<file path="config.mk">
export PLATFORM = ihp-sg13g2
export DESIGN_NAME = vend_ctrl
export DESIGN_NICKNAME = d
export VERILOG_FILES = /design/src/rtl/vend_pkg.sv /design/src/rtl/vend_change_disp.sv /design/src/rtl/vend_ctrl.sv
export SDC_FILE = /design/constraint.sdc
export NUM_CORES = 1
export LEC_CHECK = 0
export BUFFER_PORTS_ARGS = -buffer_cell sg13g2_buf_2
export CAP_MARGIN = 0
export CORE_MARGIN = 17
export CORE_UTILIZATION = 40
export CTS_BUF_LIST = sg13g2_buf_4 sg13g2_buf_8 sg13g2_buf_16
export CTS_CLUSTER_DIAMETER = 60
export DETAILED_ROUTE_END_ITERATION = 8
export GPL_ROUTABILITY_DRIVEN = 0
export SYNTH_ARGS = -nofsm -noshare
export SYNTH_HDL_FRONTEND = slang
export SYNTH_HIERARCHICAL = 1
export SYNTH_SLANG_ARGS = --single-unit
export TNS_END_PERCENT = 100
</file>
<file path="constraint.sdc">
create_clock -name clk -period 2.1 [get_ports clk]
set_clock_uncertainty 0.1 [all_clocks]
set_input_delay 0.315 -clock clk [delete_from_list [all_inputs] [get_ports clk]]
set_output_delay 0.315 -clock clk [all_outputs]
set_load 0.01 [all_outputs]
</file>
<file path="src/rtl/vend_pkg.sv">
// Shared types and helpers for the vending-machine sequencer.
// FSM encoding, coin values, one-hot change codes and BCD conversion.
package vend_pkg;

    typedef enum logic [1:0] {
        S_IDLE    = 2'd0,
        S_COLLECT = 2'd1,
        S_VEND    = 2'd2,
        S_CHANGE  = 2'd3
    } state_t;

    localparam logic [6:0] COIN_1 = 7'd1;
    localparam logic [6:0] COIN_2 = 7'd2;
    localparam logic [6:0] COIN_5 = 7'd5;

    localparam logic [2:0] OUT_NONE = 3'b000;
    localparam logic [2:0] OUT_1    = 3'b001;
    localparam logic [2:0] OUT_2    = 3'b010;
    localparam logic [2:0] OUT_5    = 3'b100;

    // Repeated subtraction keeps this a small constant-bound loop.
    function automatic logic [7:0] bin2bcd(input logic [6:0] v);
        logic [3:0] tens;
        logic [6:0] rem;
        tens = 4'd0;
        rem  = v;
        for (int i = 0; i < 9; i++) begin
            if (rem >= 7'd10) begin
                rem  = rem - 7'd10;
                tens = tens + 4'd1;
            end
        end
        return {tens, rem[3:0]};
    endfunction

endpackage

</file>
<file path="src/rtl/vend_change_disp.sv">
// Change dispenser: paces coin_out pulses and picks the largest coin
// that fits the remaining amount.
module vend_change_disp
    import vend_pkg::*;
#(
    parameter int CHANGE_GAP = 2
) (
    input  logic       clk,
    input  logic       reset,
    input  logic       start,
    input  logic [6:0] amount,
    output logic [2:0] coin_out,
    output logic [6:0] take,
    output logic       done
);

    localparam int GW =
        (CHANGE_GAP > 1) ? $clog2(CHANGE_GAP) : 1;
    localparam logic [GW-1:0] GAP_LAST = GW'(CHANGE_GAP - 1);

    logic [GW-1:0] gap_q;
    logic [2:0]    code;
    logic          fire;

    assign fire = start && (gap_q == '0) && (amount != '0);
    assign done = (amount == '0);

    always_comb begin
        code = OUT_NONE;
        take = '0;
        if (fire) begin
            if (amount >= COIN_5) begin
                code = OUT_5;
                take = COIN_5;
            end else if (amount >= COIN_2) begin
                code = OUT_2;
                take = COIN_2;
            end else begin
                code = OUT_1;
                take = COIN_1;
            end
        end
    end

    // Gap counter idles at zero so the first pulse lands immediately.
    always_ff @(posedge clk or negedge reset) begin
        if (!reset) begin
            gap_q    <= '0;
            coin_out <= OUT_NONE;
        end else begin
            coin_out <= code;
            if (!start)
                gap_q <= '0;
            else if (fire)
                gap_q <= GAP_LAST;
            else if (gap_q != '0)
                gap_q <= gap_q - GW'(1);
        end
    end

endmodule

</file>
<file path="src/rtl/vend_ctrl.sv">
// Vending-machine sequencer: coin edge detect, credit, vend strobe
// and hand-off of change to the dispenser.
module vend_ctrl
    import vend_pkg::*;
#(
    parameter int PRICE       = 15,
    parameter int VEND_CYCLES = 4,
    parameter int CHANGE_GAP  = 2
) (
    input  logic       clk,
    input  logic       reset,
    input  logic       r1,
    input  logic       r2,
    input  logic       r5,
    input  logic       cancel,
    output logic [7:0] credit_bcd,
    output logic       vend,
    output logic [2:0] coin_out,
    output logic       reject,
    output logic       busy,
    output logic [1:0] state
);

    localparam int VW =
        (VEND_CYCLES > 1) ? $clog2(VEND_CYCLES) : 1;
    localparam logic [6:0]    PRICE_V   = 7'(PRICE);
    localparam logic [VW-1:0] VEND_LAST = VW'(VEND_CYCLES - 1);

    state_t        state_q, state_d;
    logic [6:0]    credit_q, credit_d;
    logic [VW-1:0] vcnt_q, vcnt_d;
    logic          vend_q, vend_d;
    logic          reject_q, reject_d;
    logic          r1_q, r2_q, r5_q;
    logic [6:0]    rise_sum, credit_sum, take;
    logic          any_rise, chg_done, in_change;

    assign rise_sum =
        ((r1 & ~r1_q) ? COIN_1 : 7'd0) +
        ((r2 & ~r2_q) ? COIN_2 : 7'd0) +
        ((r5 & ~r5_q) ? COIN_5 : 7'd0);
    assign any_rise   = (rise_sum != 7'd0);
    assign credit_sum = credit_q + rise_sum;
    assign in_change  = (state_q == S_CHANGE);

    vend_change_disp #(
        .CHANGE_GAP(CHANGE_GAP)
    ) u_chg (
        .clk     (clk),
        .reset   (reset),
        .start   (in_change),
        .amount  (credit_q),
        .coin_out(coin_out),
        .take    (take),
        .done    (chg_done)
    );

    always_comb begin
        state_d  = state_q;
        credit_d = credit_q;
        vcnt_d   = vcnt_q;
        vend_d   = vend_q;
        reject_d = 1'b0;
        unique case (state_q)
            S_IDLE, S_COLLECT: begin
                credit_d = credit_sum;
                // Reaching the price wins over a same-cycle cancel.
                if (credit_sum >= PRICE_V) begin
                    state_d = S_VEND;
                    vend_d  = 1'b1;
                    vcnt_d  = VEND_LAST;
                end else if (cancel && credit_sum != '0) begin
                    state_d = S_CHANGE;
                end else if (credit_sum != '0) begin
                    state_d = S_COLLECT;
                end
            end
            S_VEND: begin
                reject_d = any_rise;
                if (vcnt_q == '0) begin
                    vend_d   = 1'b0;
                    credit_d = credit_q - PRICE_V;
                    state_d  = (credit_q == PRICE_V) ? S_IDLE
                                                     : S_CHANGE;
                end else begin
                    vcnt_d = vcnt_q - VW'(1);
                end
            end
            S_CHANGE: begin
                reject_d = any_rise;
                credit_d = credit_q - take;
                if (chg_done)
                    state_d = S_IDLE;
            end
            default: state_d = S_IDLE;
        endcase
    end

    always_ff @(posedge clk or negedge reset) begin
        if (!reset) begin
            state_q  <= S_IDLE;
            credit_q <= '0;
            vcnt_q   <= '0;
            vend_q   <= 1'b0;
            reject_q <= 1'b0;
            r1_q     <= 1'b0;
            r2_q     <= 1'b0;
            r5_q     <= 1'b0;
        end else begin
            state_q  <= state_d;
            credit_q <= credit_d;
            vcnt_q   <= vcnt_d;
            vend_q   <= vend_d;
            reject_q <= reject_d;
            r1_q     <= r1;
            r2_q     <= r2;
            r5_q     <= r5;
        end
    end

    assign credit_bcd = bin2bcd(credit_q);
    assign vend       = vend_q;
    assign reject     = reject_q;
    assign state      = state_q;
    assign busy       = (state_q == S_VEND) ||
                        (state_q == S_CHANGE);

endmodule

</file>
# --- Yosys cells after proc, flatten, opt, wreduce, memory -nomap -nowiden ---
# Index checks and enable logic that the tools add are counted.
totals:
  register_bits: 20
  latch_bits: 0
  ram_bits: 0
  mem_bits_ro: 0
  input_bits: 6
  output_inout_bits: 16
  elab_cells: 124
  mem_count: 0
op_classes:
  n_addsub: 24
  mul: 0
  n_div: 0
  magnitude_cmp: 12
  n_eq_ne: 9
  shift: 0
  n_mux: 46
  bitwise_logic: 7
  n_reduce_logical: 16
op_table:
  columns: ["op", "count"]
  rows:
  - ["two-way mux 7 bit", 11]
  - [">= comparator 7 x 4 -> 1 bit, second input constant", 10]
  - ["subtractor 7 x 4 -> 7 bit, second input constant", 9]
  - ["two-way mux 4 bit", 9]
  - ["adder 4 x 1 -> 4 bit, second input constant", 8]
  - ["two-way mux 2 bit", 11]
  - ["one-hot mux 7 bit (3 select lines)", 1]
  - ["nonzero test 7 bit", 3]
  - ["two-way mux 3 bit", 3]
  - ["AND reduction 3 bit", 3]
  - ["two-way mux 1 bit", 8]
  - ["!= test 2 bit, second input constant", 4]
  - ["adder 7 x 4 -> 7 bit", 1]
  - ["== test 7 x 4 -> 1 bit, second input constant", 1]
  - [">= comparator 7 x 2 -> 1 bit, second input constant", 1]
  - [">= comparator 7 x 3 -> 1 bit, second input constant", 1]
  - ["logical NOT 7 bit", 1]
  - ["subtractor 7 bit", 1]
  - ["one-hot mux 2 bit (3 select lines)", 1]
  - ["adder 3 x 3 -> 4 bit", 1]
  - ["== test 2 bit, second input constant", 2]
  - ["logical NOT 2 bit", 2]
  - ["!= test 4 bit, second input constant", 1]
  - ["inverter 1 bit", 4]
  - ["other kinds (12)", 17]

# --- Logic depth before layout (Yosys ltp) ---
# Gate-level depths: netlist (run 1).
depth:
  word_depth: 18
  ltp_mapped: 14

# --- By module ---
# Netlist (run 1), hierarchy kept.
modules_own_cells:
  columns: ["module", "n_inst", "cells_per_inst", "area_per_inst_um2", "seq_area_each_um2"]
  rows:
  - ["vend_ctrl", 1, 308, 3539.3, 783.8]
  - ["vend_change_disp", 1, 26, 401.0, 196.0]

# --- Worst setup path after synthesis (run 1) ---
# Ideal clock, no wire load.
synth_timing:
  path_kind: "register -> register"
  startpoint: "reg state_q[0] (netlist: state[0])"
  endpoint: "reg credit_q[5]"
  setup_time_ns: 0.130
  t_arrival_ns: 1.605
  required_ns: 1.870
  slack_ns: 0.265
  path_stages_with_launch: 15
  path_buffers: 2
  period_less_slack_ns: 1.835
  cell_sequence: "dfrbpq_1 buf_1 nand2_1 inv_1 nand2b_1 nor3_1 buf_1 inv_1 a221oi_1 nor4_1 nor3_1 nor2_1 nor2b_1 a21o_1 a22oi_1"
synth_via:
  elab_chain_len: 6
  word_cells_on_any_way: 11
  cone_classes: "1 x add/sub; 4 x eq/ne; 2 x mux; 4 x reduce/logical"
synth_lines:
  columns: ["item", "line", "source"]
  rows:
  - ["start: declaration", "vend_ctrl.sv:29", "state_t state_q, state_d;"]
  - ["start signal: assignment", "vend_ctrl.sv:110", "state_q <= state_d;"]
  - ["== test 2 bit", "vend_ctrl.sv:44", "assign in_change = (state_q == S_CHANGE);"]
  - ["named net in_change", "vend_ctrl.sv:36", "logic any_rise, chg_done, in_change;"]
  - ["logical AND 1 bit (2 in a row)", "vend_change_disp.sv:25", "assign fire = start && (gap_q == '0) && (amount != '0);"]
  - ["two-way mux 7 bit", "vend_change_disp.sv:31", "if (fire) begin"]
  - ["named net take[1]", "vend_ctrl.sv:35", "logic [6:0] rise_sum, credit_sum, take;"]
  - ["subtractor 7 bit", "vend_ctrl.sv:91", "credit_d = credit_q - take;"]
  - ["one-hot mux 7 bit (3 select lines)", "vend_ctrl.sv:64", "unique case (state_q)"]
  - ["end signal: assignment", "vend_ctrl.sv:111", "credit_q <= credit_d;"]
  - ["end: declaration", "vend_ctrl.sv:30", "logic [6:0] credit_q, credit_d;"]
# The timed path passes the listed nets, and every way through them passes these cells.
# A chain may end at the register's enable or synchronous reset.

# --- Worst setup path in the final report (run 1) ---
layout_timing:
  startpoint: "reg credit_q[2]"
  endpoint: "out credit_bcd[1]"
layout_via:
  elab_chain_len: 18
  word_cells_on_any_way: 27
  cone_classes: "9 x add/sub; 9 x order compare; 9 x mux"
layout_lines:
  columns: ["item", "line", "source"]
  rows:
  - ["subtractor 7 x 4 -> 7 bit or >= comparator 7 x 4 -> 1 bit (tied branches)", "vend_pkg.sv:29, vend_pkg.sv:28", null]
  - ["two-way mux 7 bit *", "vend_pkg.sv:28", "if (rem >= 7'd10) begin"]
  - ["subtractor 7 x 4 -> 7 bit or >= comparator 7 x 4 -> 1 bit (tied branches)", "vend_pkg.sv:29, vend_pkg.sv:28", null]
  - ["two-way mux 7 bit *", "vend_pkg.sv:28", null]
  - ["subtractor 7 x 4 -> 7 bit or >= comparator 7 x 4 -> 1 bit (tied branches)", "vend_pkg.sv:29, vend_pkg.sv:28", null]
  - ["two-way mux 7 bit *", "vend_pkg.sv:28", null]
  - ["subtractor 7 x 4 -> 7 bit or >= comparator 7 x 4 -> 1 bit (tied branches)", "vend_pkg.sv:29, vend_pkg.sv:28", null]
  - ["two-way mux 7 bit *", "vend_pkg.sv:28", null]
  - ["[2 not listed]", null, null]
  - ["subtractor 7 x 4 -> 7 bit or >= comparator 7 x 4 -> 1 bit (tied branches)", "vend_pkg.sv:29, vend_pkg.sv:28", null]
  - ["two-way mux 7 bit *", "vend_pkg.sv:28", null]
  - ["subtractor 7 x 4 -> 7 bit or >= comparator 7 x 4 -> 1 bit (tied branches)", "vend_pkg.sv:29, vend_pkg.sv:28", null]
  - ["two-way mux 7 bit *", "vend_pkg.sv:28", null]
  - ["subtractor 7 x 4 -> 7 bit or >= comparator 7 x 4 -> 1 bit (tied branches)", "vend_pkg.sv:29, vend_pkg.sv:28", null]
  - ["two-way mux 7 bit *", "vend_pkg.sv:28", null]
  - [">= comparator 7 x 4 -> 1 bit or subtractor 4 bit (tied branches)", "vend_pkg.sv:28, vend_pkg.sv:29", null]
  - ["two-way mux 4 bit *", "vend_pkg.sv:28", null]
  - ["end: declaration", "vend_ctrl.sv:16", "output logic [7:0] credit_bcd,"]
# Mark *: on every way between the ends. The rest lies on a longest branch, timed or not.

==> results.json, run 1 <==
{
  "status": "finished, final reports clean",
  "fmax_mhz": 512.3,
  "required_ns": 1.68,
  "drc_errors": 0,
  "rsz0062_at_grt": "no",
  "setup_tns_ns": 0,
  "drtPass1Iterations": 4,
  "core-area_um2": 9344,
  "tap_cells": 0,
  "synth_ff_type": "dfrbpq_1",
  "wl_um": 8863,
  "path_max_fanout": 8,
  "slew_headroom_pct": 85.62,
  "synth_area_leader_cell": "dfrbpq_1",
  "path_buf_inv": 4,
  "num_rows": 25,
  "cts_max_level": 2,
  "cp_slowest_stage_delay_ns": 0.22,
  "nets": 384,
  "synth_most_common_cell": "nor2_1",
  "die_area_um2": 17760,
  "syn-cell-area_um2": 3941,
  "synthTopCellsByArea": "dfrbpq_1 (25%), o21ai_1 (8.5%), a21oi_1 (8.1%)",
  "hp-class": "input pin to register",
  "ctsLongestPathBuffers": 2,
  "antennaDiodeCount": 0,
  "hold_violations": 0,
  "setup_viol_count_final": 0,
  "syn_area_per_cell_um2": 11.80,
  "ys_seq_elements": 20,
  "viasPerCell": 6.585,
  "post-route-util_pct": 46.10,
  "antenna_found_initial": 0,
  "gr-total-overflow": 0,
  "ir_drop_mv": 6.873,
  "routedWlPerCell_um": 23.57,
  "drive_gt1_share_pct": 9.574,
  "tightest_slew_ns": 0.3606,
  "cts.sinks": 20,
  "critPathSlowestCell": "dfrbpq_1",
  "crit_family": "buffers and inverters",
  "cp-end-kind": "output port",
  "p_per_area_nw_per_um2": 636.8,
  "synth_cell_type_count": 33,
  "clock_latency_ns": 0.19,
  "grt_pass1_vias": 2437,
  "start_util_pct": 42.17,
  "die_w_um": 133.3,
  "synthTopCellsByCount": "nor2_1 (38), o21ai_1 (37), a21oi_1 (35)",
  "root_buffer": "buf_4",
  "drtAntennaViolNets": 0,
  "drv_fanout": 0,
  "die_h_um": 133.3,
  "portBuffers": 21,
  "path_cells": "buf_1, buf_2, buf_1, nor2_1, nand2_1, o21ai_1, nand2_1, and3_1, a221oi_1, buf_2",
  "grt_start_max_net_pins": 9,
  "cp.arrival_ns": 1.54,
  "criticalPathCategory": "register to output port",
  "cts_buffers": 5,
  "syn_inst": 334,
  "drt_iter0_drc": 219,
  "seq_area_frac_synth_pct": 24.87,
  "cap_violations": 0,
  "layout_min_cycle_time_ns": 1.952,
  "synth_top_area_share_pct": 24.87,
  "io_pins": 22,
  "maxSlewViolCount": 0,
  "startpoint_type": "register",
  "num_vias": 2476,
  "place_hpwl_um": 7065,
  "cts_tree": "done",
  "grtUsageTotal_pct": 7.046,
  "grt_pass1_wl_um": 14750,
  "hold_slack_ns": 0.1238,
  "p_leak_nw": 327.1,
  "yosys_warnings": 4,
  "period_share_pct": 92.95,
  "area_growth_pct": 9.300,
  "cts.clk_slew.worst_paths_ns": 0.04
}
## timing repair
action,CTS,global route
hold buffers,0,0
setup buffers,0,0
gates resized for setup,0,2
setup endpoints to repair,0,3
## logic make-up after synthesis
family	share of synthesized area (%)
buf+inv	8.104
xor+xnor	7.736
compound gates	25.63
other cells	0.1842
flops	24.87
simple gates	32.56
mux	0.9210
## worst paths after layout
check	from	end	slack [ns]	cells after the start
min	r2	r2_q$_DFF_PN0_	0.12	1
min reg2reg	vend$_DFFE_PN0P_	vend$_DFFE_PN0P_	0.21	2
max reg2reg	state[0]$_DFFE_PN0P_	credit_q[5]$_DFFE_PN0P_	0.18	12
min in group asynchronous	reset	r5_q$_DFF_PN0_	0.22	1
max in group asynchronous	reset	u_chg/gap_q$_DFF_PN0_	1.21	3
max	credit_q[2]$_DFFE_PN0P_	credit_bcd[1]	0.15	10
## power by group
part           switching, W  internal [W]
combinational       0.00110      0.000705
clock             0.0000881     0.0000876
sequential        0.0000735      0.000690
total               0.00126       0.00148
## registers in the layout (all words and copies together) (netlist names)
signal          cells
reject              1
r5_q                1
r1_q                1
vcnt_q              2
u_chg/coin_out      3
credit_q            7
vend                1
state               2
u_chg/gap_q         1
r2_q                1
## placed cells by master (no fill, tap or decap), types with 2 or more instances in the layout
cell type / Yosys / layout
nand4_1: 5 / 5
nor4_2: 2 / 2
buf_4: 0 / 5
tielo: 1 / 4
nand2_1: 31 / 31
or2_1: 4 / 4
nor2_1: 38 / 38
or4_1: 2 / 2
xor2_1: 4 / 4
nand3b_1: 3 / 3
buf_1: 25 / 41
a21oi_1: 35 / 35
nand3_1: 10 / 10
nor2b_2: 2 / 2
xnor2_1: 17 / 17
nor3_1: 9 / 8
buf_2: 4 / 23
a22oi_1: 16 / 16
nor2b_1: 11 / 11
nor4_1: 8 / 8
nand2b_1: 11 / 11
and2_1: 5 / 5
a21o_1: 3 / 3
inv_1: 13 / 13
o21ai_1: 37 / 37
mux2_1: 2 / 2
dfrbpq_1: 20 / 20
a221oi_1: 10 / 10
## final cells by class
class / count / area [um2]
Fill cell: 605 / 5037
Multi-Input combinational cell: 269 / 2642
Sequential cell: 20 / 979.8
Timing Repair Buffer: 64 / 506.2
Inverter: 14 / 78.02
Clock buffer: 5 / 72.58
Tie cell: 4 / 29.03
## layer usage
layer	share of wire [%]	vias to the layer above	wire length (um)	GRT usage, %
Metal5	0.045	-	4	0
Metal3	45	62	4016	11.31
Metal1	-	1269	-	-
Metal2	52	1143	4577	17.60
Metal4	3.0	2	265	0
## metrics by stage
| step | power, W | setup slack [ns] | area, um2 | instances |
|---|---|---|---|---|
| after floorplan | 0.002056 | 0.2651 | 3963 | 337 |
| after global placement | 0.002527 | 0.2839 | 4226 | 371 |
| after detailed placement | 0.002549 | 0.1986 | 4226 | 371 |
| after CTS | 0.002731 | 0.1425 | 4298 | 376 |
| after global routing | 0.002981 | 0.005924 | 4307 | 376 |
| final | 0.002743 | 0.1481 | 4307 | 376 |
No activity file was read; power rests on OpenSTA's default activity.
==> run 2, diff against run 1 <==
CORE_MARGIN = unset   (was 17)
CORE_UTILIZATION = 30   (was 40)
==> run 2 against run 1 <==
Net effect: sequential share of layout area barely moved; critical endpoint unchanged; sequential cell count unchanged; fmax is 5.3% higher; combinational power hardly changed; final cell count increased by 0.27%; setup slack improved by 0.098 ns; routed wire length shrank 1.8%; critical path depth decreased by 1; utilization decreased by 12 points; die area rose by 26%; clock-buffer cell count stayed put.
==> results.json, run 2 (synthesized netlist as in run 1, its figures left out) <==
{
  "required_ns": 1.68,
  "dr_wl_metal3_um": 3717,
  "maxSlewViolCount": 0,
  "tap_cells": 0,
  "antenna_found_initial": 0,
  "stdcell_count": 377,
  "mostFrequentLayoutCells": "buf_1 (41), nor2_1 (38), o21ai_1 (37), a21oi_1 (35), nand2_1 (31)",
  "drtPass1Iterations": 4,
  "routedWlPerCell_um": 23.09,
  "final_common_cell": "buf_1",
  "reg2reg_depth": 10,
  "cts.clk_slew.worst_paths_ns": 0.04,
  "p_per_area_nw_per_um2": 634.3,
  "endpoint": "credit_bcd[1]",
  "path_max_fanout": 7,
  "rsz0062_at_grt": "no",
  "cp-end-kind": "output port",
  "ir_drop_mv": 7.924,
  "io_pins": 22,
  "period_share_pct": 88.27,
  "largest_register": "credit_q",
  "die_w_um": 149.6,
  "p_total_w": 0.002734,
  "layout_min_cycle_time_ns": 1.854,
  "die_area_um2": 22380,
  "ctsLongestPathBuffers": 2,
  "cts_resized": 0,
  "drtAntennaViolNets": 0,
  "clock_latency_ns": 0.19,
  "drv_fanout": 0,
  "num_vias": 2475,
  "wl_metal4_um": 450,
  "cts.sinks": 20,
  "die_h_um": 149.6,
  "hold_violations": 0,
  "start_util_pct": 31.47,
  "r2r_slack_ns": 0.28,
  "startpoint": "credit_q[2]$_DFFE_PN0P_",
  "cts_max_level": 2,
  "num_rows": 29,
  "gr-total-overflow": 0,
  "drt_iter0_drc": 170,
  "grt_start_max_net_pins": 9,
  "r2r_start": "credit_q[4]$_DFFE_PN0P_",
  "hp-class": "input pin to register",
  "cts_tree": "done",
  "largest_register_ffs": 7,
  "wl_um": 8706,
  "drc_errors": 0,
  "setup_tns_ns": 0,
  "antennaDiodeCount": 0,
  "postCtsSetupBuffers": 0,
  "p_leak_nw": 524.2,
  "status": "finished, final reports clean",
  "core-area_um2": 12520,
  "drive_gt1_share_pct": 9.549,
  "startpoint_type": "register",
  "viasPerCell": 6.565,
  "grtUsageTotal_pct": 5.499,
  "area_growth_pct": 9.346,
  "grt_pass1_wl_um": 14450,
  "place_hpwl_um": 7063,
  "metal2_length_um": 4537,
  "hold_buffers": 0,
  "tightest_slew_ns": 0.3316,
  "setup_viol_count_final": 0,
  "fmax_mhz": 539.5,
  "dp.cells": 372,
  "top_regs": "credit_q: 7 flops, u_chg/coin_out: 3 flops",
  "cap_violations": 0,
  "slew_headroom_pct": 86.77,
  "root_buffer": "buf_4",
  "hold_start": "r2",
  "criticalPathCategory": "register to output port",
  "portBuffers": 21,
  "cp.arrival_ns": 1.44,
  "nets": 385,
  "grt_pass1_vias": 2416,
  "cts_buffers": 5,
  "r2r_end": "credit_q[5]$_DFFE_PN0P_"
}
==> run 2: final cells by class <==
class | count | area (um2)
multi-input combinational | 269 | 2635
tie | 4 | 29.03
fill | 857 | 8214
inverter | 14 | 78.02
sequential | 20 | 979.8
timing repair buffer | 65 | 515.3
clock buffer | 5 | 72.58
==> run 2: metal layers <==
| layer | vias up | global-route usage, % | share of wire, % |
|---|---|---|---|
| Metal1 | 1267 | - | - |
| Metal2 | 1125 | 14.29 | 52 |
| Metal3 | 83 | 8.136 | 43 |
| Metal5 | - | 0 | 0 |
| Metal4 | 0 | 0.2878 | 5.2 |
==> run 2: per-stage QoR <==
step	setup WS [ns]	area, um2	utilization (%)	hold slack [ns]
after CTS	0.2212	4309	34.41	0.1156
final	0.2463	4309	34.41	0.1222
after floorplan	0.2651	3963	-	0.1957
after global routing	0.04324	4309	34.41	0.1089
after detailed placement	0.2002	4237	33.83	0.1937
after global placement	0.2431	4237	33.83	0.1911
==> run 2: where the power goes <==
group	total, W	internal [W]	switching, W
Clock	0.000171	0.0000875	0.0000826
Combinational	0.00181	0.000711	0.00110
Sequential	0.000754	0.000690	0.0000641
Total	0.00273	0.00149	0.00124
==> run 2: worst min path at each step <==
stage / to / slack (ns) / cells after the start
after floorplan: vcnt_q[1]$_DFFE_PN0P_ / 0.20 / 2
after global placement: vend$_DFFE_PN0P_ / 0.19 / 2
after detailed placement: vend$_DFFE_PN0P_ / 0.19 / 2
after CTS: r2_q$_DFF_PN0_ / 0.12 / 1
after global routing: r2_q$_DFF_PN0_ / 0.11 / 1
final: r2_q$_DFF_PN0_ / 0.12 / 1
==> run 2: critical path, cell delays in order, from the launching register on <==
cell      delay (ns)
dfrbpq_1        0.21
buf_1           0.16
buf_1           0.17
nor2_1          0.15
nand2_1         0.12
o21ai_1         0.06
nand2_1         0.06
and3_1          0.10
a221oi_1        0.09
buf_2           0.12
==> run 3, diff against run 2 <==
RECOVER_POWER = 25   (was unset)
==> run 3 against run 2 <==
Net effect: global-route usage unchanged; fmax barely moved; via count fell by 0.12%; critical path depth is the same; worst hold slack better by 0.0014 ns; register-to-register slack about the same; routed wire length decreased by 0.22%; setup slack better by 0.0018 ns; clock-buffer cell count unchanged; die area unchanged; final area decreased by 0.21%; sequential cell count is the same.
==> results.json, run 3 (synthesized netlist as in run 1, its figures left out) <==
{
  "cts_buffers": 5,
  "tightest_slew_ns": 0.3317,
  "die_area_um2": 22380,
  "die_h_um": 149.6,
  "viasPerCell": 6.557,
  "start_util_pct": 31.47,
  "cp-end-kind": "output port",
  "gr-total-overflow": 0,
  "mostFrequentLayoutCells": "buf_1 (46), nor2_1 (38), o21ai_1 (37), a21oi_1 (35), nand2_1 (31)",
  "largest_register_ffs": 7,
  "antenna_found_initial": 0,
  "drt_iter0_drc": 176,
  "grt_start_max_net_pins": 9,
  "cp.arrival_ns": 1.44,
  "cts_resized": 0,
  "num_rows": 29,
  "p_total_w": 0.002728,
  "combPwrFrac_pct": 66.1,
  "p_per_area_nw_per_um2": 634.5,
  "p_leak_nw": 523.8,
  "hp-class": "input pin to register",
  "path_max_fanout": 7,
  "required_ns": 1.68,
  "whs_path_depth": 1,
  "period_share_pct": 88.19,
  "fmax_mhz": 540.0,
  "maxSlewViolCount": 0,
  "final_common_cell": "buf_1",
  "ctsLongestPathBuffers": 2,
  "finish.instance_area_um2": 4300,
  "hold_buffers": 0,
  "largest_register": "credit_q",
  "drv_fanout": 0,
  "reg2reg_depth": 10,
  "drive_gt1_share_pct": 8.223,
  "internal_power_w": 0.001488,
  "startpoint_type": "register",
  "area_growth_pct": 9.116,
  "seqPwrFrac_pct": 27.6,
  "cap_violations": 0,
  "grt_pass1_vias": 2416,
  "setup_ws_ns": 0.2481,
  "hold_start": "r2",
  "postCtsSetupBuffers": 0,
  "cts.sinks": 20,
  "cts_tree": "done",
  "placed_cell_area_um2": 4237,
  "io_pins": 22,
  "setup_tns_ns": 0,
  "clock_latency_ns": 0.19,
  "p_switching_w": 0.001240,
  "slew_headroom_pct": 86.77,
  "drtAntennaViolNets": 0,
  "layout_min_cycle_time_ns": 1.852,
  "antennaDiodeCount": 0,
  "setup_viol_count_final": 0,
  "ir_drop_mv": 7.924,
  "criticalPathCategory": "register to output port",
  "pre_cts_ws_ns": 0.2002,
  "r2r_start": "credit_q[4]$_DFFE_PN0P_",
  "tap_cells": 0,
  "root_buffer": "buf_4",
  "status": "finished, final reports clean",
  "hold_violations": 0,
  "cts_max_level": 2,
  "hold_path_end": "r2_q$_DFF_PN0_",
  "num_vias": 2472,
  "drtPass1Iterations": 4,
  "r2r_end": "credit_q[5]$_DFFE_PN0P_",
  "grt_pass1_wl_um": 14450,
  "hold_slack_ns": 0.1236,
  "routedWlPerCell_um": 23.04,
  "rsz0062_at_grt": "no",
  "wl_um": 8687,
  "drc_errors": 0,
  "grtUsageTotal_pct": 5.499,
  "r2r_slack_ns": 0.28,
  "portBuffers": 21,
  "core-area_um2": 12520,
  "p_sw_share_pct": 45.45,
  "p_clk_share_pct": 6.3,
  "cts.clk_slew.worst_paths_ns": 0.04,
  "die_w_um": 149.6,
  "top_regs": "credit_q: 7 flops, u_chg/coin_out: 3 flops",
  "nets": 385,
  "place_hpwl_um": 7063
}
==> run 3: final cells by class <==
cell class,instances,area [um2]
clock buffer,5,72.58
fill,859,8223
timing repair buffer,65,506.2
inverter,14,78.02
multi-input combinational,269,2635
sequential,20,979.8
tie,4,29.03
==> run 3: per-stage QoR <==
step,util [%],cells
2_1_floorplan,-,337
3_3_place_gp,33.83,372
3_5_place_dp,33.83,372
4_1_cts,34.41,377
5_1_grt,34.34,377
6_report,34.34,377
==> run 3: worst max path at each step <==
stage | startpoint | endpoint | slack [ns]
finish | credit_q[2]$_DFFE_PN0P_ | credit_bcd[1] | 0.25
global route | credit_q[4]$_DFFE_PN0P_ | credit_bcd[1] | 0.04
global placement | r2 | state[0]$_DFFE_PN0P_ | 0.24
CTS | credit_q[2]$_DFFE_PN0P_ | credit_bcd[1] | 0.22
detailed placement | r2 | state[1]$_DFFE_PN0P_ | 0.20
floorplan | state[0]$_DFFE_PN0P_ | credit_q[5]$_DFFE_PN0P_ | 0.27
==> run 3: worst max-delay path: stages, from the launching register on <==
cell and delay (ns):
dfrbpq_1 0.21, buf_1 0.16, buf_1 0.17, nor2_1 0.15, nand2_1 0.12, o21ai_1 0.06, nand2_1 0.06, and3_1 0.10
a221oi_1 0.09, buf_2 0.12
==> run 3: power by group through the flow <==
stage	Combinational, W	Clock [W]	Sequential [W]
after global placement	0.00179	0	0.000760
after CTS	0.00181	0.000173	0.000757
after detailed placement	0.00180	0	0.000762
final	0.00180	0.000171	0.000754
after floorplan	0.00129	0	0.000763
after global routing	0.00205	0.000189	0.000766
==> run 3: layer usage <==
layer / track usage (%) / wire length [um] / up-vias
Metal3: 8.136 / 3721 / 89
Metal1: - / - / 1269
Metal2: 14.29 / 4450 / 1114
Metal5: 0 / 0 / -
Metal4: 0.2878 / 514 / 0
